[src/rtl/swap_pkg.sv]
// Shared definitions for the swap-sort sequencer: FSM state encoding and
// default bus widths that must agree with the swap register file.
package swap_pkg;

    localparam int ADDRESS_WIDTH_DEF = 7;
    localparam int DATA_WIDTH_DEF    = 8;
    localparam int COUNT_WIDTH_DEF   = 16;

    typedef enum logic [2:0] {
        ST_IDLE = 3'd0,
        ST_RD_A = 3'd1,
        ST_RD_B = 3'd2,
        ST_SWAP = 3'd3,
        ST_DONE = 3'd4
    } sort_state_t;

endpackage

[src/rtl/swap_sort_compare.sv]
// Combinational out-of-order detector for one adjacent element pair.
// Equal values are never reported out of order, so the sort is stable.
module swap_sort_compare
    import swap_pkg::*;
#(
    parameter int data_width = DATA_WIDTH_DEF
) (
    input  logic [data_width-1:0] a,
    input  logic [data_width-1:0] b,
    input  logic                  descending,
    output logic                  out_of_order
);

    // Strict unsigned compare in the requested direction
    always_comb begin
        out_of_order = descending ? (a < b) : (a > b);
    end

endmodule

[src/rtl/swap_sort_sequencer.sv]
// Bubble-sort controller for the swap register file. Walks the window
// [lo_addr, hi_addr] reading adjacent pairs and issuing one-cycle swap
// commands. Optional macro SWAP_SORT_EARLY_EXIT_EN ends the run after the
// first pass that performed no swap; without it every pass always runs.
module swap_sort_sequencer
    import swap_pkg::*;
#(
    parameter int address_width = ADDRESS_WIDTH_DEF,
    parameter int data_width    = DATA_WIDTH_DEF,
    parameter int count_width   = COUNT_WIDTH_DEF
) (
    input  logic                     clk,
    input  logic                     rst_n,
    input  logic                     start,
    input  logic [address_width-1:0] lo_addr,
    input  logic [address_width-1:0] hi_addr,
    input  logic                     descending,
    output logic                     busy,
    output logic                     done,
    output logic [count_width-1:0]   swap_count,
    output logic [address_width-1:0] address_r,
    input  logic [data_width-1:0]    data_r,
    output logic [address_width-1:0] address_a,
    output logic [address_width-1:0] address_b,
    output logic                     swap
);

    localparam logic [address_width-1:0] ADDR_ONE  = {{(address_width-1){1'b0}}, 1'b1};
    localparam logic [count_width-1:0]   COUNT_ONE = {{(count_width-1){1'b0}}, 1'b1};

    sort_state_t r_state;
    sort_state_t w_next_state;

    logic [address_width-1:0] r_i;
    logic [address_width-1:0] r_last;
    logic [address_width-1:0] r_lo;
    logic                     r_desc;
    logic                     r_swapped;
    logic [data_width-1:0]    r_data_a;
    logic [count_width-1:0]   r_swap_count;
    logic [address_width-1:0] r_addr_a;
    logic [address_width-1:0] r_addr_b;

    logic [address_width-1:0] w_i_next;
    logic [address_width-1:0] w_last_dec;
    logic                     w_out_of_order;
    logic                     w_advance;
    logic                     w_pass_end;
    logic                     w_pass_swapped;
    logic                     w_finish;
    logic                     w_accept;

    assign w_i_next       = r_i + ADDR_ONE;
    assign w_last_dec     = r_last - ADDR_ONE;
    assign w_pass_end     = (w_i_next == r_last);
    assign w_pass_swapped = r_swapped | (r_state == ST_SWAP);
    assign w_accept       = (r_state == ST_IDLE) && start;

`ifdef SWAP_SORT_EARLY_EXIT_EN
    assign w_finish = (w_last_dec == r_lo) || !w_pass_swapped;
`else
    assign w_finish = (w_last_dec == r_lo);
`endif

    swap_sort_compare #(
        .data_width (data_width)
    ) u_compare (
        .a            (r_data_a),
        .b            (data_r),
        .descending   (r_desc),
        .out_of_order (w_out_of_order)
    );

    // State register; reset aborts a run immediately
    always_ff @(posedge clk or negedge rst_n) begin
        if (!rst_n) begin
            r_state <= ST_IDLE;
        end else begin
            r_state <= w_next_state;
        end
    end

    // Next-state decode, including the shared end-of-comparison advance step
    always_comb begin
        w_next_state = r_state;
        w_advance    = 1'b0;
        case (r_state)
            ST_IDLE: begin
                if (start) begin
                    w_next_state = (lo_addr >= hi_addr) ? ST_DONE : ST_RD_A;
                end
            end
            ST_RD_A: w_next_state = ST_RD_B;
            ST_RD_B: begin
                if (w_out_of_order) begin
                    w_next_state = ST_SWAP;
                end else begin
                    w_advance = 1'b1;
                end
            end
            ST_SWAP: w_advance = 1'b1;
            ST_DONE: w_next_state = ST_IDLE;
            default: w_next_state = ST_IDLE;
        endcase
        if (w_advance) begin
            w_next_state = (w_pass_end && w_finish) ? ST_DONE : ST_RD_A;
        end
    end

    // Datapath: window latch, pass bookkeeping, element latch and swap statistics
    always_ff @(posedge clk or negedge rst_n) begin
        if (!rst_n) begin
            r_i          <= '0;
            r_last       <= '0;
            r_lo         <= '0;
            r_desc       <= 1'b0;
            r_swapped    <= 1'b0;
            r_data_a     <= '0;
            r_swap_count <= '0;
            r_addr_a     <= '0;
            r_addr_b     <= '0;
        end else begin
            if (w_accept) begin
                r_lo         <= lo_addr;
                r_i          <= lo_addr;
                r_last       <= hi_addr;
                r_desc       <= descending;
                r_swapped    <= 1'b0;
                r_swap_count <= '0;
            end
            if (r_state == ST_RD_A) begin
                r_data_a <= data_r;
            end
            if ((r_state == ST_RD_B) && w_out_of_order) begin
                r_addr_a <= r_i;
                r_addr_b <= w_i_next;
            end
            if (r_state == ST_SWAP) begin
                r_swapped <= 1'b1;
                if (r_swap_count != '1) begin
                    r_swap_count <= r_swap_count + COUNT_ONE;
                end
            end
            if (w_advance) begin
                if (!w_pass_end) begin
                    r_i <= w_i_next;
                end else begin
                    r_last    <= w_last_dec;
                    r_i       <= r_lo;
                    r_swapped <= 1'b0;
                end
            end
        end
    end

    // Read address follows the pair under comparison, parks on lo otherwise
    always_comb begin
        address_r = r_lo;
        case (r_state)
            ST_RD_A: address_r = r_i;
            ST_RD_B: address_r = w_i_next;
            default: address_r = r_lo;
        endcase
    end

    assign busy       = (r_state != ST_IDLE);
    assign done       = (r_state == ST_DONE);
    assign swap       = (r_state == ST_SWAP);
    assign swap_count = r_swap_count;
    assign address_a  = r_addr_a;
    assign address_b  = r_addr_b;

endmodule

[config.mk]
export PLATFORM = ihp-sg13g2
export DESIGN_NAME = swap_sort_sequencer
export DESIGN_NICKNAME = d
export VERILOG_FILES = /design/src/rtl/swap_pkg.sv /design/src/rtl/swap_sort_compare.sv /design/src/rtl/swap_sort_sequencer.sv
export SDC_FILE = /design/constraint.sdc
export NUM_CORES = 1
export LEC_CHECK = 0
export BUFFER_PORTS_ARGS = -buffer_cell sg13g2_buf_1
export CORE_ASPECT_RATIO = 0.5
export CORE_MARGIN = 20
export CORE_UTILIZATION = 52
export CTS_BUF_LIST = sg13g2_buf_16
export CTS_CLUSTER_SIZE = 6
export DETAILED_ROUTE_END_ITERATION = 7
export GPL_TIMING_DRIVEN = 0
export PLACE_DENSITY = 0.78
export SLEW_MARGIN = 20
export SYNTH_ARGS = -nofsm -noshare
export SYNTH_HDL_FRONTEND = slang
export SYNTH_SLANG_ARGS = --single-unit
[constraint.sdc]
create_clock -name clk -period 1.4 [get_ports clk]
set_clock_uncertainty 0.1 [all_clocks]
set_input_delay 0.14 -clock clk [delete_from_list [all_inputs] [get_ports clk]]
set_output_delay 0.14 -clock clk [all_outputs]
set_load 0.01 [all_outputs]
==> metrics.txt, run 1 <==
status finished with violations; failing checks max-fanout violations, negative setup slack; mux cell area share after synthesis 0.0796; max frequency 0.508 GHz; Root Buffer buf_16; pre-CTS setup slack -0.854 ns; CTS H-tree depth 4; Final Hold Viols 0; vias a little over 5000; Initial Util 0.550; Crit Path Class flip-flop to flip-flop; grt ovf 0; pin slew with the least headroom to its limit between 0.2 and 0.3 ns; Finished Cell Area between 10000 and 15000 um2; XOR/XNOR share of the synthesized area 0.0438; FF-to-FF End r_last[6]; Startpoint Class flip-flop; dpl cells approximately 560; max-fanout violation count 1; clock sinks between 60 and 70; fin. max-slew vios 0; maximum root-to-sink buffer count 2; post-synthesis compound-gate area fraction 0.140; Die Wd 207 um; P&R area growth vs syn 45.3%; Worst-path clk slew roughly 0.030 ns; cell count after synthesis approximately 470; FF+latch count, synth 63; Largest stage delay, worst path 0.23 ns; syn_nets 495; period utilization 1.41; Mapped Area 7290 um2; die outline height 124 um; core box area roughly 13000 um2; Static Leak 0.291 uW; MaxCap Viol Count 0; Simple-Gate Fraction of Synth Area 0.240; Worst IR Drop VDD 24.5 mV; final setup violation count between 50 and 60; Multi-input gate area between 3000 and 4000 um2; cell area after placement approximately 8000 um2; Power Density 1110 nW/um2; share of post-route cells with drive strength above 1 0.236; fillcell total 420; Design Power about 12000 uW; FF-to-FF setup slack -0.57 ns; initial antenna violation count 0; Via-to-Cell Ratio around 7.4; first-pass GRT wire length between 30000 and 40000 um; Cell Count, Final, Fillers Out slightly below 700; commonest cells after routing, fill and taps aside 135 x buf_1, 51 x dfrbpq_1, 37 x o21ai_1; largest family of logic cells by synthesized area simple AND/OR/NAND/NOR gates; most common cell after layout, fill and taps aside buf_1; largest net degree at the start of global routing 17; Yosys cell types 35; post-DP HPWL 12300 um; CP cell instances buf_2 > xnor2_1 > a21o_1 > a22oi_1 > o21ai_1 > nand3_1 > buf_8 > buf_4 > nor4_1 > o21ai_1 > nand4_1; WL per Instance roughly 36 um; Rows 21; worst hold path class input pin to flip-flop; hold buffers post-CTS 0; Slew Limit Headroom 0.893; crit end category flip-flop; cts bufs inserted 17; cell depth of the worst hold path 2; setup ws final -0.570 ns; die area ~26000 um2; Clock Latency Late Sink approximately 0.22 ns; final wirelength 24400 um; fin crit period 1.97 ns; IO Count 66; vias in the first global route around 4400; Worst setup startpoint r_last[4]; most used cell, CP o21ai_1; critical path's slowest cell nor4_1; DR iter-0 viols just under 600; WHS 0.0208 ns; CTS tree built; Worst Hold Path EP r_desc; RSZ-0062 raised after global routing yes; cell family with most CP delay compound AO/OA/AOI/OAI gates; FF-to-FF path depth 11; IO Port Bufs 64; # diodes 0; drt drc 0; worst r2r src r_last[4]; Routability Congestion 0.489; Synthesis Warnings 1; crit-path max FO 6; Mean Syn Cell Area 15.5 um2; # nets final 690; register area share after synthesis 0.423; Pre-antenna DRT Iters 5; WP data arrival a little under 2 ns; ANT nets after route 0; CP required approximately 1.4 ns; Total GRT Usage 0.104; tapcell count 0; register area 3110 um2; worst path buffer plus inverter count 3; ys flop type dfrbpq_1; critical hold path startpoint descending
-- cell type report --
cell class                 count  area share
timing repair buffer         183       0.199
clock inverter                15     0.00771
clock buffer                  17      0.0728
multi-input combinational    347       0.361
sequential                    63       0.293
buffer                        31      0.0524
inverter                      21      0.0135
-- Yosys cell counts (5+ instances only) --
| master | number | share of area |
|---|---|---|
| nor2b_1 | 14 | 0.017 |
| o21ai_1 | 37 | 0.046 |
| nor3_1 | 17 | 0.021 |
| nand2_1 | 40 | 0.040 |
| buf_2 | 16 | 0.020 |
| and2_1 | 15 | 0.019 |
| a221oi_1 | 11 | 0.022 |
| nand3_1 | 21 | 0.026 |
| a21o_1 | 7 | 0.012 |
| and3_1 | 6 | 0.010 |
| xor2_1 | 8 | 0.016 |
| a21oi_1 | 25 | 0.031 |
| mux2_1 | 32 | 0.080 |
| xnor2_1 | 14 | 0.028 |
| nand4_1 | 15 | 0.022 |
| dfrbpq_1 | 63 | 0.42 |
| nand2b_1 | 21 | 0.026 |
| buf_8 | 5 | 0.016 |
| inv_1 | 21 | 0.016 |
| a22oi_1 | 18 | 0.027 |
| nor2_1 | 28 | 0.028 |
| buf_1 | 13 | 0.013 |
-- how the worst max path moves through the flow --
stage / slack, ns / depth (start not counted) / to
after global placement: -0.63 / 1 / r_data_a[6]
final: -0.57 / 11 / r_last[6]
after detailed placement: -0.85 / 12 / r_lo[5]
after CTS: -0.28 / 9 / r_state[0]
after global routing: -0.55 / 11 / r_last[6]
after floorplan: -0.06 / 10 / r_i[6]
-- flip-flops by register name, summed over array words and instances, names as in the netlist, 3 cells and up --
| signal | flops |
|---|---|
| address_a | 7 |
| r_lo | 7 |
| r_data_a | 8 |
| address_b | 7 |
| r_last | 7 |
| r_i | 7 |
| r_state | 3 |
| swap_count | 16 |
-- stage by stage --
stage          setup TNS [ns]   util
4_1_cts                 -7.44  0.750
2_1_floorplan          -0.162      -
3_3_place_gp           -47.06  0.588
6_report               -12.51  0.799
5_1_grt                -15.93  0.799
3_5_place_dp           -24.15  0.605
-- layer usage --
layer   vias up  GRT usage  wire (um)
Metal3      555      0.166       9640
Metal2     2314      0.245      10400
Metal1     2102          -          -
Metal5        -          0        476
Metal4       60     0.0162       3870
-- cells by family after synthesis --
| group | Yosys count |
|---|---|
| XOR/XNOR | 22 |
| flip-flops | 63 |
| AO/OA/AOI/OAI | 99 |
| AND/OR/NAND/NOR | 194 |
| multiplexers | 32 |
| buffers and inverters | 59 |
-- repair_timing --
item,CTS,global route
setup buffers,39,52
resized for setup,125,53
cloned,0,0
endpoints found under the setup margin,67,66
pin swaps,19,36
-- report_power, final --
group          internal (uW)  total [uW]  switching [uW]
logic                   2730        5560            2830
registers               3370        3690             317
clock network           1780        2520             737
total                   7880       11800            3890
No activity file was read; power rests on OpenSTA's default activity.
==> run 2, diff against run 1 <==
--- a/config.mk
+++ b/config.mk
@@ -6,14 +6,15 @@
 export NUM_CORES = 1
 export LEC_CHECK = 0
 export BUFFER_PORTS_ARGS = -buffer_cell sg13g2_buf_1
-export CORE_ASPECT_RATIO = 0.5
+export CAP_MARGIN = 20
+export CORE_ASPECT_RATIO = 0.9
 export CORE_MARGIN = 20
-export CORE_UTILIZATION = 52
+export CORE_UTILIZATION = 53
 export CTS_BUF_LIST = sg13g2_buf_16
 export CTS_CLUSTER_SIZE = 6
 export DETAILED_ROUTE_END_ITERATION = 7
 export GPL_TIMING_DRIVEN = 0
-export PLACE_DENSITY = 0.78
+export PLACE_DENSITY = 0.76
 export SLEW_MARGIN = 20
 export SYNTH_ARGS = -nofsm -noshare
 export SYNTH_HDL_FRONTEND = slang
==> constraint.sdc (replaced) <==
create_clock -name clk -period 2.4 [get_ports clk]
set_clock_uncertainty 0.1 [all_clocks]
set_input_delay 0.24 -clock clk [delete_from_list [all_inputs] [get_ports clk]]
set_output_delay 0.24 -clock clk [all_outputs]
set_load 0.01 [all_outputs]
==> metrics.txt, run 2 (synthesized netlist as in run 1, its figures left out) <==
status finished with violations (unchanged); failing checks max-fanout violations (was max-fanout violations, negative setup slack); critical hold path startpoint descending (unchanged); Die Wd 164 um (was 207 um); wire length on Metal3 7490 um (was 9640 um); die area 24800 um2 (was 25700 um2); setup ws final 0.156 ns (was -0.570 ns); Worst Hold Path EP r_desc (unchanged); Slew Limit Headroom 0.862 (was 0.893); crit end category flip-flop (unchanged); core box area 13100 um2 (was 13300 um2); max reg flops 16 (unchanged); Largest stage delay, worst path 0.21 ns (was 0.23 ns); Via-to-Cell Ratio 6.63 (was 7.43); share of post-route cells with drive strength above 1 0.0893 (was 0.236); max-fanout violation count 1 (unchanged); fin crit period 2.24 ns (was 1.97 ns); Initial Util 0.558 (was 0.550); WP data arrival 2.23 ns (was 1.96 ns); initial antenna violation count 0 (unchanged); most used cell, CP buf_1 (was o21ai_1); Worst IR Drop VDD 5.57 mV (was 24.5 mV); first-pass GRT wire length 25900 um (was 30400 um); sum of negative setup slack 0 ns (was -12.51 ns); critical path's slowest cell buf_1 (was nor4_1); drt drc 0 (unchanged); Final Hold Viols 0 (unchanged); post-DP HPWL 13100 um (was 12300 um); Total GRT Usage 0.0920 (was 0.104); final setup violation count 0 (was 56); Pre-antenna DRT Iters 5 (unchanged); RSZ-0062 raised after global routing no (was yes); CP cell instances buf_2 > buf_1 > nor3_2 > buf_1 > nand2_1 > buf_2 > buf_1 > buf_2 > buf_1 > buf_1 > buf_2 > mux2_1 (was buf_2 > xnor2_1 > a21o_1 > a22oi_1 > o21ai_1 > nand3_1 > buf_8 > buf_4 > nor4_1 > o21ai_1 > nand4_1); Root Buffer buf_16 (unchanged); clock sinks 63 (unchanged); maximum root-to-sink buffer count 2 (unchanged); CP required 2.39 ns (was 1.39 ns); FF-to-FF End r_lo[5] (was r_last[6]); Rows 28 (was 21); period utilization 0.935 (was 1.41); FF-to-FF path depth 12 (was 11); fillcell total 664 (was 420); CTS tree built (unchanged); CTS H-tree depth 4 (unchanged); IO Port Bufs 64 (unchanged); die outline height 151 um (was 124 um); Finished Cell Area 8760 um2 (was 10600 um2); worst r2r src r_state[2] (was r_last[4]); max frequency 0.446 GHz (was 0.508 GHz); fin. max-slew vios 0 (unchanged); tapcell count 0 (unchanged); Routability Congestion 0.516 (was 0.489); IO Count 66 (unchanged); FF-to-FF setup slack 0.16 ns (was -0.57 ns); cell depth of the worst hold path 2 (unchanged); Static Leak 0.324 uW (was 0.291 uW); P&R area growth vs syn 20.1% (was 45.3%); commonest cells after routing, fill and taps aside 107 x buf_1, 63 x dfrbpq_1, 40 x nand2_1 (was 135 x buf_1, 51 x dfrbpq_1, 37 x o21ai_1); grt ovf 0 (unchanged); worst hold path class input pin to flip-flop (unchanged); Clock Latency Late Sink 0.21 ns (was 0.22 ns); # nets final 609 (was 690); largest net degree at the start of global routing 17 (unchanged); pre-CTS setup slack 0.122 ns (was -0.854 ns); ANT nets after route 0 (unchanged); setup bufs post-CTS 0 (was 39); vias in the first global route 3831 (was 4390); crit-path max FO 8 (was 6); DR iter-0 viols 306 (was 582); MaxCap Viol Count 0 (unchanged); cell area after placement 7980 um2 (was 8020 um2); Crit Path Class flip-flop to flip-flop (unchanged); Metal4 wire len 920 um (was 3870 um); # diodes 0 (unchanged); most common cell after layout, fill and taps aside buf_1 (unchanged); pin slew with the least headroom to its limit 0.345 ns (was 0.268 ns); Startpoint Class flip-flop (unchanged); Worst-path clk slew 0.02 ns (was 0.03 ns); wl on Metal2 8260 um (was 10400 um); WL per Instance 28.6 um (was 36.0 um); vias 3859 (was 5031); cts bufs inserted 17 (unchanged); Power Density 634 nW/um2 (was 1110 nW/um2); final wirelength 16700 um (was 24400 um)
## run 2: worst max-delay path: cells and delay by family (launching register included)
kind | cells | cell delay, ns
buffers and inverters | 9 | 1.51
multiplexers | 1 | 0.19
flip-flops | 1 | 0.18
AND/OR/NAND/NOR | 2 | 0.16
## run 2: routing by layer
layer,share of wire,GRT usage
Metal5,0,0
Metal4,0.055,0.00286
Metal3,0.45,0.146
Metal2,0.50,0.227
## run 2: power by group
| part | switching (uW) | internal (uW) |
|---|---|---|
| clock | 378 | 1020 |
| sequential | 137 | 1950 |
| combinational | 1160 | 914 |
| total | 1670 | 3880 |
## run 2: how the worst max path moves through the flow
stage	endpoint	start	slack (ns)	cells past startpoint
finish	r_lo[5]	r_state[2]	0.16	12
global route	r_lo[5]	r_state[2]	0.04	12
CTS	r_lo[5]	r_state[2]	0.10	12
detailed placement	r_lo[5]	r_state[2]	0.12	12
global placement	r_i[2]	rst_n	0.29	1
floorplan	address_a[0]	data_r[4]	0.83	9
## run 2: final cells by class
| cell class | count | area (um2) | area share |
|---|---|---|---|
| Inverter | 21 | 114 | 0.0131 |
| Clock inverter | 1 | 5.44 | 0.000622 |
| Timing Repair Buffer | 95 | 691 | 0.0789 |
| Multi-Input combinational cell | 347 | 3670 | 0.420 |
| Buffer | 38 | 415 | 0.0474 |
| Sequential cell | 63 | 3090 | 0.352 |
| Clock buffer | 17 | 771 | 0.0880 |
## run 2: repair_timing
action	4_1_cts	5_1_grt
hold buffers	0	0
gates resized for setup	0	1
endpoints found under the hold margin	0	0
endpoints found under the setup margin	0	7
## run 2: metrics by stage
step,power [uW],hold slack (ns),std cells,util
2_1_floorplan,3510,0.188,469,-
3_3_place_gp,3970,0.171,533,0.594
3_5_place_dp,4130,0.175,564,0.611
4_1_cts,5550,0.102,582,0.671
5_1_grt,5820,0.112,582,0.671
6_report,5550,0.121,582,0.671
==> run 3, diff against run 2 <==
--- a/config.mk
+++ b/config.mk
@@ -5,6 +5,7 @@
 export SDC_FILE = /design/constraint.sdc
 export NUM_CORES = 1
 export LEC_CHECK = 0
+export ABC_AREA = 1
 export BUFFER_PORTS_ARGS = -buffer_cell sg13g2_buf_1
 export CAP_MARGIN = 20
 export CORE_ASPECT_RATIO = 0.9
@@ -14,7 +15,7 @@
 export CTS_CLUSTER_SIZE = 6
 export DETAILED_ROUTE_END_ITERATION = 7
 export GPL_TIMING_DRIVEN = 0
-export PLACE_DENSITY = 0.76
+export PLACE_DENSITY = 0.77
 export SLEW_MARGIN = 20
 export SYNTH_ARGS = -nofsm -noshare
 export SYNTH_HDL_FRONTEND = slang
==> metrics.txt, run 3 <==
status finished with violations (unchanged); Mean Syn Cell Area 14.0 um2 (was 15.5 um2); most common cell after layout, fill and taps aside nand2_1 (was buf_1); Total GRT Usage 0.0872 (was 0.0920); ranking of synthesized cells by area dfrbpq_1 46%, nand2_1 12%, o21ai_1 6.1% (was dfrbpq_1 42%, mux2_1 8.0%, o21ai_1 4.6%); wl on Metal2 7530 um (was 8260 um); crit end category flip-flop (unchanged); RSZ-0062 raised after global routing no (unchanged); count leader, synth nand2_1 (was dfrbpq_1); syn_nets 501 (was 495); Routability Congestion 0.493 (was 0.516); Static Leak 0.295 uW (was 0.324 uW); crit-path max FO 8 (unchanged); Final Hold Viols 0 (unchanged); Post-synth top cells 109 x nand2_1, 63 x dfrbpq_1, 52 x inv_1, 49 x nor2_1, 45 x o21ai_1 (was 63 x dfrbpq_1, 40 x nand2_1, 37 x o21ai_1, 32 x mux2_1, 28 x nor2_1); Yosys top cell area share 0.464 (was 0.423); Root Buffer buf_16 (unchanged); register area 3090 um2 (unchanged); Pre-antenna DRT Iters 4 (was 5); IO Port Bufs 65 (was 64); cell count after synthesis 475 (was 469); setup bufs post-CTS 0 (unchanged); core box area 12000 um2 (was 13100 um2); # nets final 610 (was 609); vias in the first global route 3496 (was 3831); max frequency 0.493 GHz (was 0.446 GHz); die area 23100 um2 (was 24800 um2); Crit Path Class flip-flop to flip-flop (unchanged); Initial Util 0.555 (was 0.558); vias 3541 (was 3859); P&R area growth vs syn 21.5% (was 20.1%); Via-to-Cell Ratio 6.07 (was 6.63); drt drc 0 (unchanged); failing checks max-fanout violations (unchanged); first-pass GRT wire length 22900 um (was 25900 um); MaxCap Viol Count 0 (unchanged); maximum root-to-sink buffer count 2 (unchanged); period utilization 0.846 (was 0.935); hold buffers post-CTS 0 (unchanged); Power Density 687 nW/um2 (was 634 nW/um2); Metal4 wire len 834 um (was 920 um); fin crit period 2.03 ns (was 2.24 ns); fillcell total 605 (was 664); top layer in use Metal5 (was Metal4); share of post-route cells with drive strength above 1 0.0549 (was 0.0893); sum of negative setup slack 0 ns (unchanged); Startpoint Class flip-flop (unchanged); CTS tree built (unchanged); Slew Limit Headroom 0.865 (was 0.862); CTS H-tree depth 4 (unchanged); pin slew with the least headroom to its limit 0.339 ns (was 0.345 ns); fin. max-slew vios 0 (unchanged); max reg flops 16 (unchanged); register area share after synthesis 0.464 (was 0.423); ys flop type dfrbpq_1 (unchanged); Yosys cell types 26 (was 35); final setup violation count 0 (unchanged); largest net degree at the start of global routing 17 (unchanged); cts bufs inserted 17 (unchanged); Rows 27 (was 28); FF+latch count, synth 63 (unchanged); Design Power 5560 uW (was 5550 uW); initial antenna violation count 0 (unchanged); grt ovf 0 (unchanged); # diodes 0 (unchanged); final wirelength 14300 um (was 16700 um); FF-to-FF setup slack 0.37 ns (was 0.16 ns); tapcell count 0 (unchanged); WL per Instance 24.5 um (was 28.6 um); cts repair resizes 0 (unchanged); CP required 2.39 ns (about the same); max-fanout violation count 1 (unchanged); Synthesis Warnings 1 (unchanged); Worst IR Drop VDD 19.6 mV (was 5.57 mV); die outline height 146 um (was 151 um); worst hold path class input pin to flip-flop (unchanged); Yosys top cell by area dfrbpq_1 (unchanged); Multi-input gate area 3130 um2 (was 3670 um2); DR iter-0 viols 271 (was 306); Die Wd 158 um (was 164 um); Worst-path clk slew 0.02 ns (about the same); ANT nets after route 0 (unchanged); wire length on Metal3 5870 um (was 7490 um); Clock Latency Late Sink 0.21 ns (about the same); post-DP HPWL 11200 um (was 13100 um); commonest cells after routing, fill and taps aside 109 x nand2_1, 103 x buf_1, 63 x dfrbpq_1 (was 107 x buf_1, 63 x dfrbpq_1, 40 x nand2_1); WP data arrival 2.02 ns (was 2.23 ns); Mapped Area 6660 um2 (was 7290 um2); IO Count 66 (unchanged); clock sinks 63 (unchanged)
-- run 3: cell types whose count changed after synthesis, sizes merged, moves of 8 or more --
cell / before / now
nand2: 41 / 110
inv: 21 / 52
mux2: 32 / 2
buf: 38 / 18
nor2: 30 / 49
nand2b: 22 / 6
and2: 15 / 0
a221oi: 11 / 0
nor3: 18 / 7
nand4: 15 / 6
o21ai: 37 / 45
xnor2: 14 / 22
-- run 3: layer usage --
metal | vias up | track usage
Metal1 | 1820 | -
Metal3 | 128 | 0.127
Metal4 | 4 | 0.00155
Metal5 | - | 0
Metal2 | 1589 | 0.231
-- run 3: power breakdown --
part / switching [uW] / total [uW] / internal, uW
combinational: 1080 / 1820 / 737
clock: 366 / 1390 / 1020
sequential: 249 / 2350 / 2100
-- run 3: cell families (layout without fill, tap and decap cells) --
logic type | after synthesis | in the layout | synth area share
AND/OR/NAND/NOR | 216 | 216 | 0.261
AO/OA/AOI/OAI | 93 | 93 | 0.136
buffers and inverters | 70 | 178 | 0.0668
flip-flops | 63 | 63 | 0.464
XOR/XNOR | 31 | 31 | 0.0676
multiplexers | 2 | 2 | 0.00545
-- run 3: worst paths after layout --
check	from	endpoint	cells past startpoint
hold / removal	descending	r_desc	3
min in group asynchronous	rst_n	swap_count[1]	2
hold reg to reg	address_b[5]	address_b[5]	2
setup reg to reg	r_i[0]	r_last[4]	16
max in group asynchronous	rst_n	swap_count[4]	4
setup / recovery	r_i[0]	r_last[4]	16
-- run 3: metrics by stage --
step	area [um2]	setup slack (ns)	utilization	hold WS, ns	instances
final	8090	0.370	0.674	0.106	583
after global placement	7130	0.258	0.594	0.176	540
after global routing	8090	0.196	0.674	0.126	583
after floorplan	6660	0.760	-	0.180	475
after CTS	8090	0.376	0.674	0.0951	583
after detailed placement	7310	0.408	0.609	0.180	565
-- run 3: critical path: stages, from the launching register on --
cell and delay [ns]:
dfrbpq_1 0.17, buf_4 0.11, nand3_1 0.15, nor2_1 0.11
nand2_1 0.11, nand2_1 0.05, nand2_1 0.15, xnor2_1 0.11
nand2_1 0.09, nor2b_2 0.14, nand3_1 0.12, buf_4 0.11
buf_4 0.08, buf_1 0.14, nor2b_1 0.08, nor2_1 0.04
nand2_1 0.03
-- run 3: area by class of cell --
class	instances	share of cell area
clock buffer	17	0.0953
buffer	18	0.0200
multi-input combinational	342	0.387
sequential	63	0.382
timing repair buffer	90	0.0808
clock inverter	1	0.000673
inverter	52	0.0350
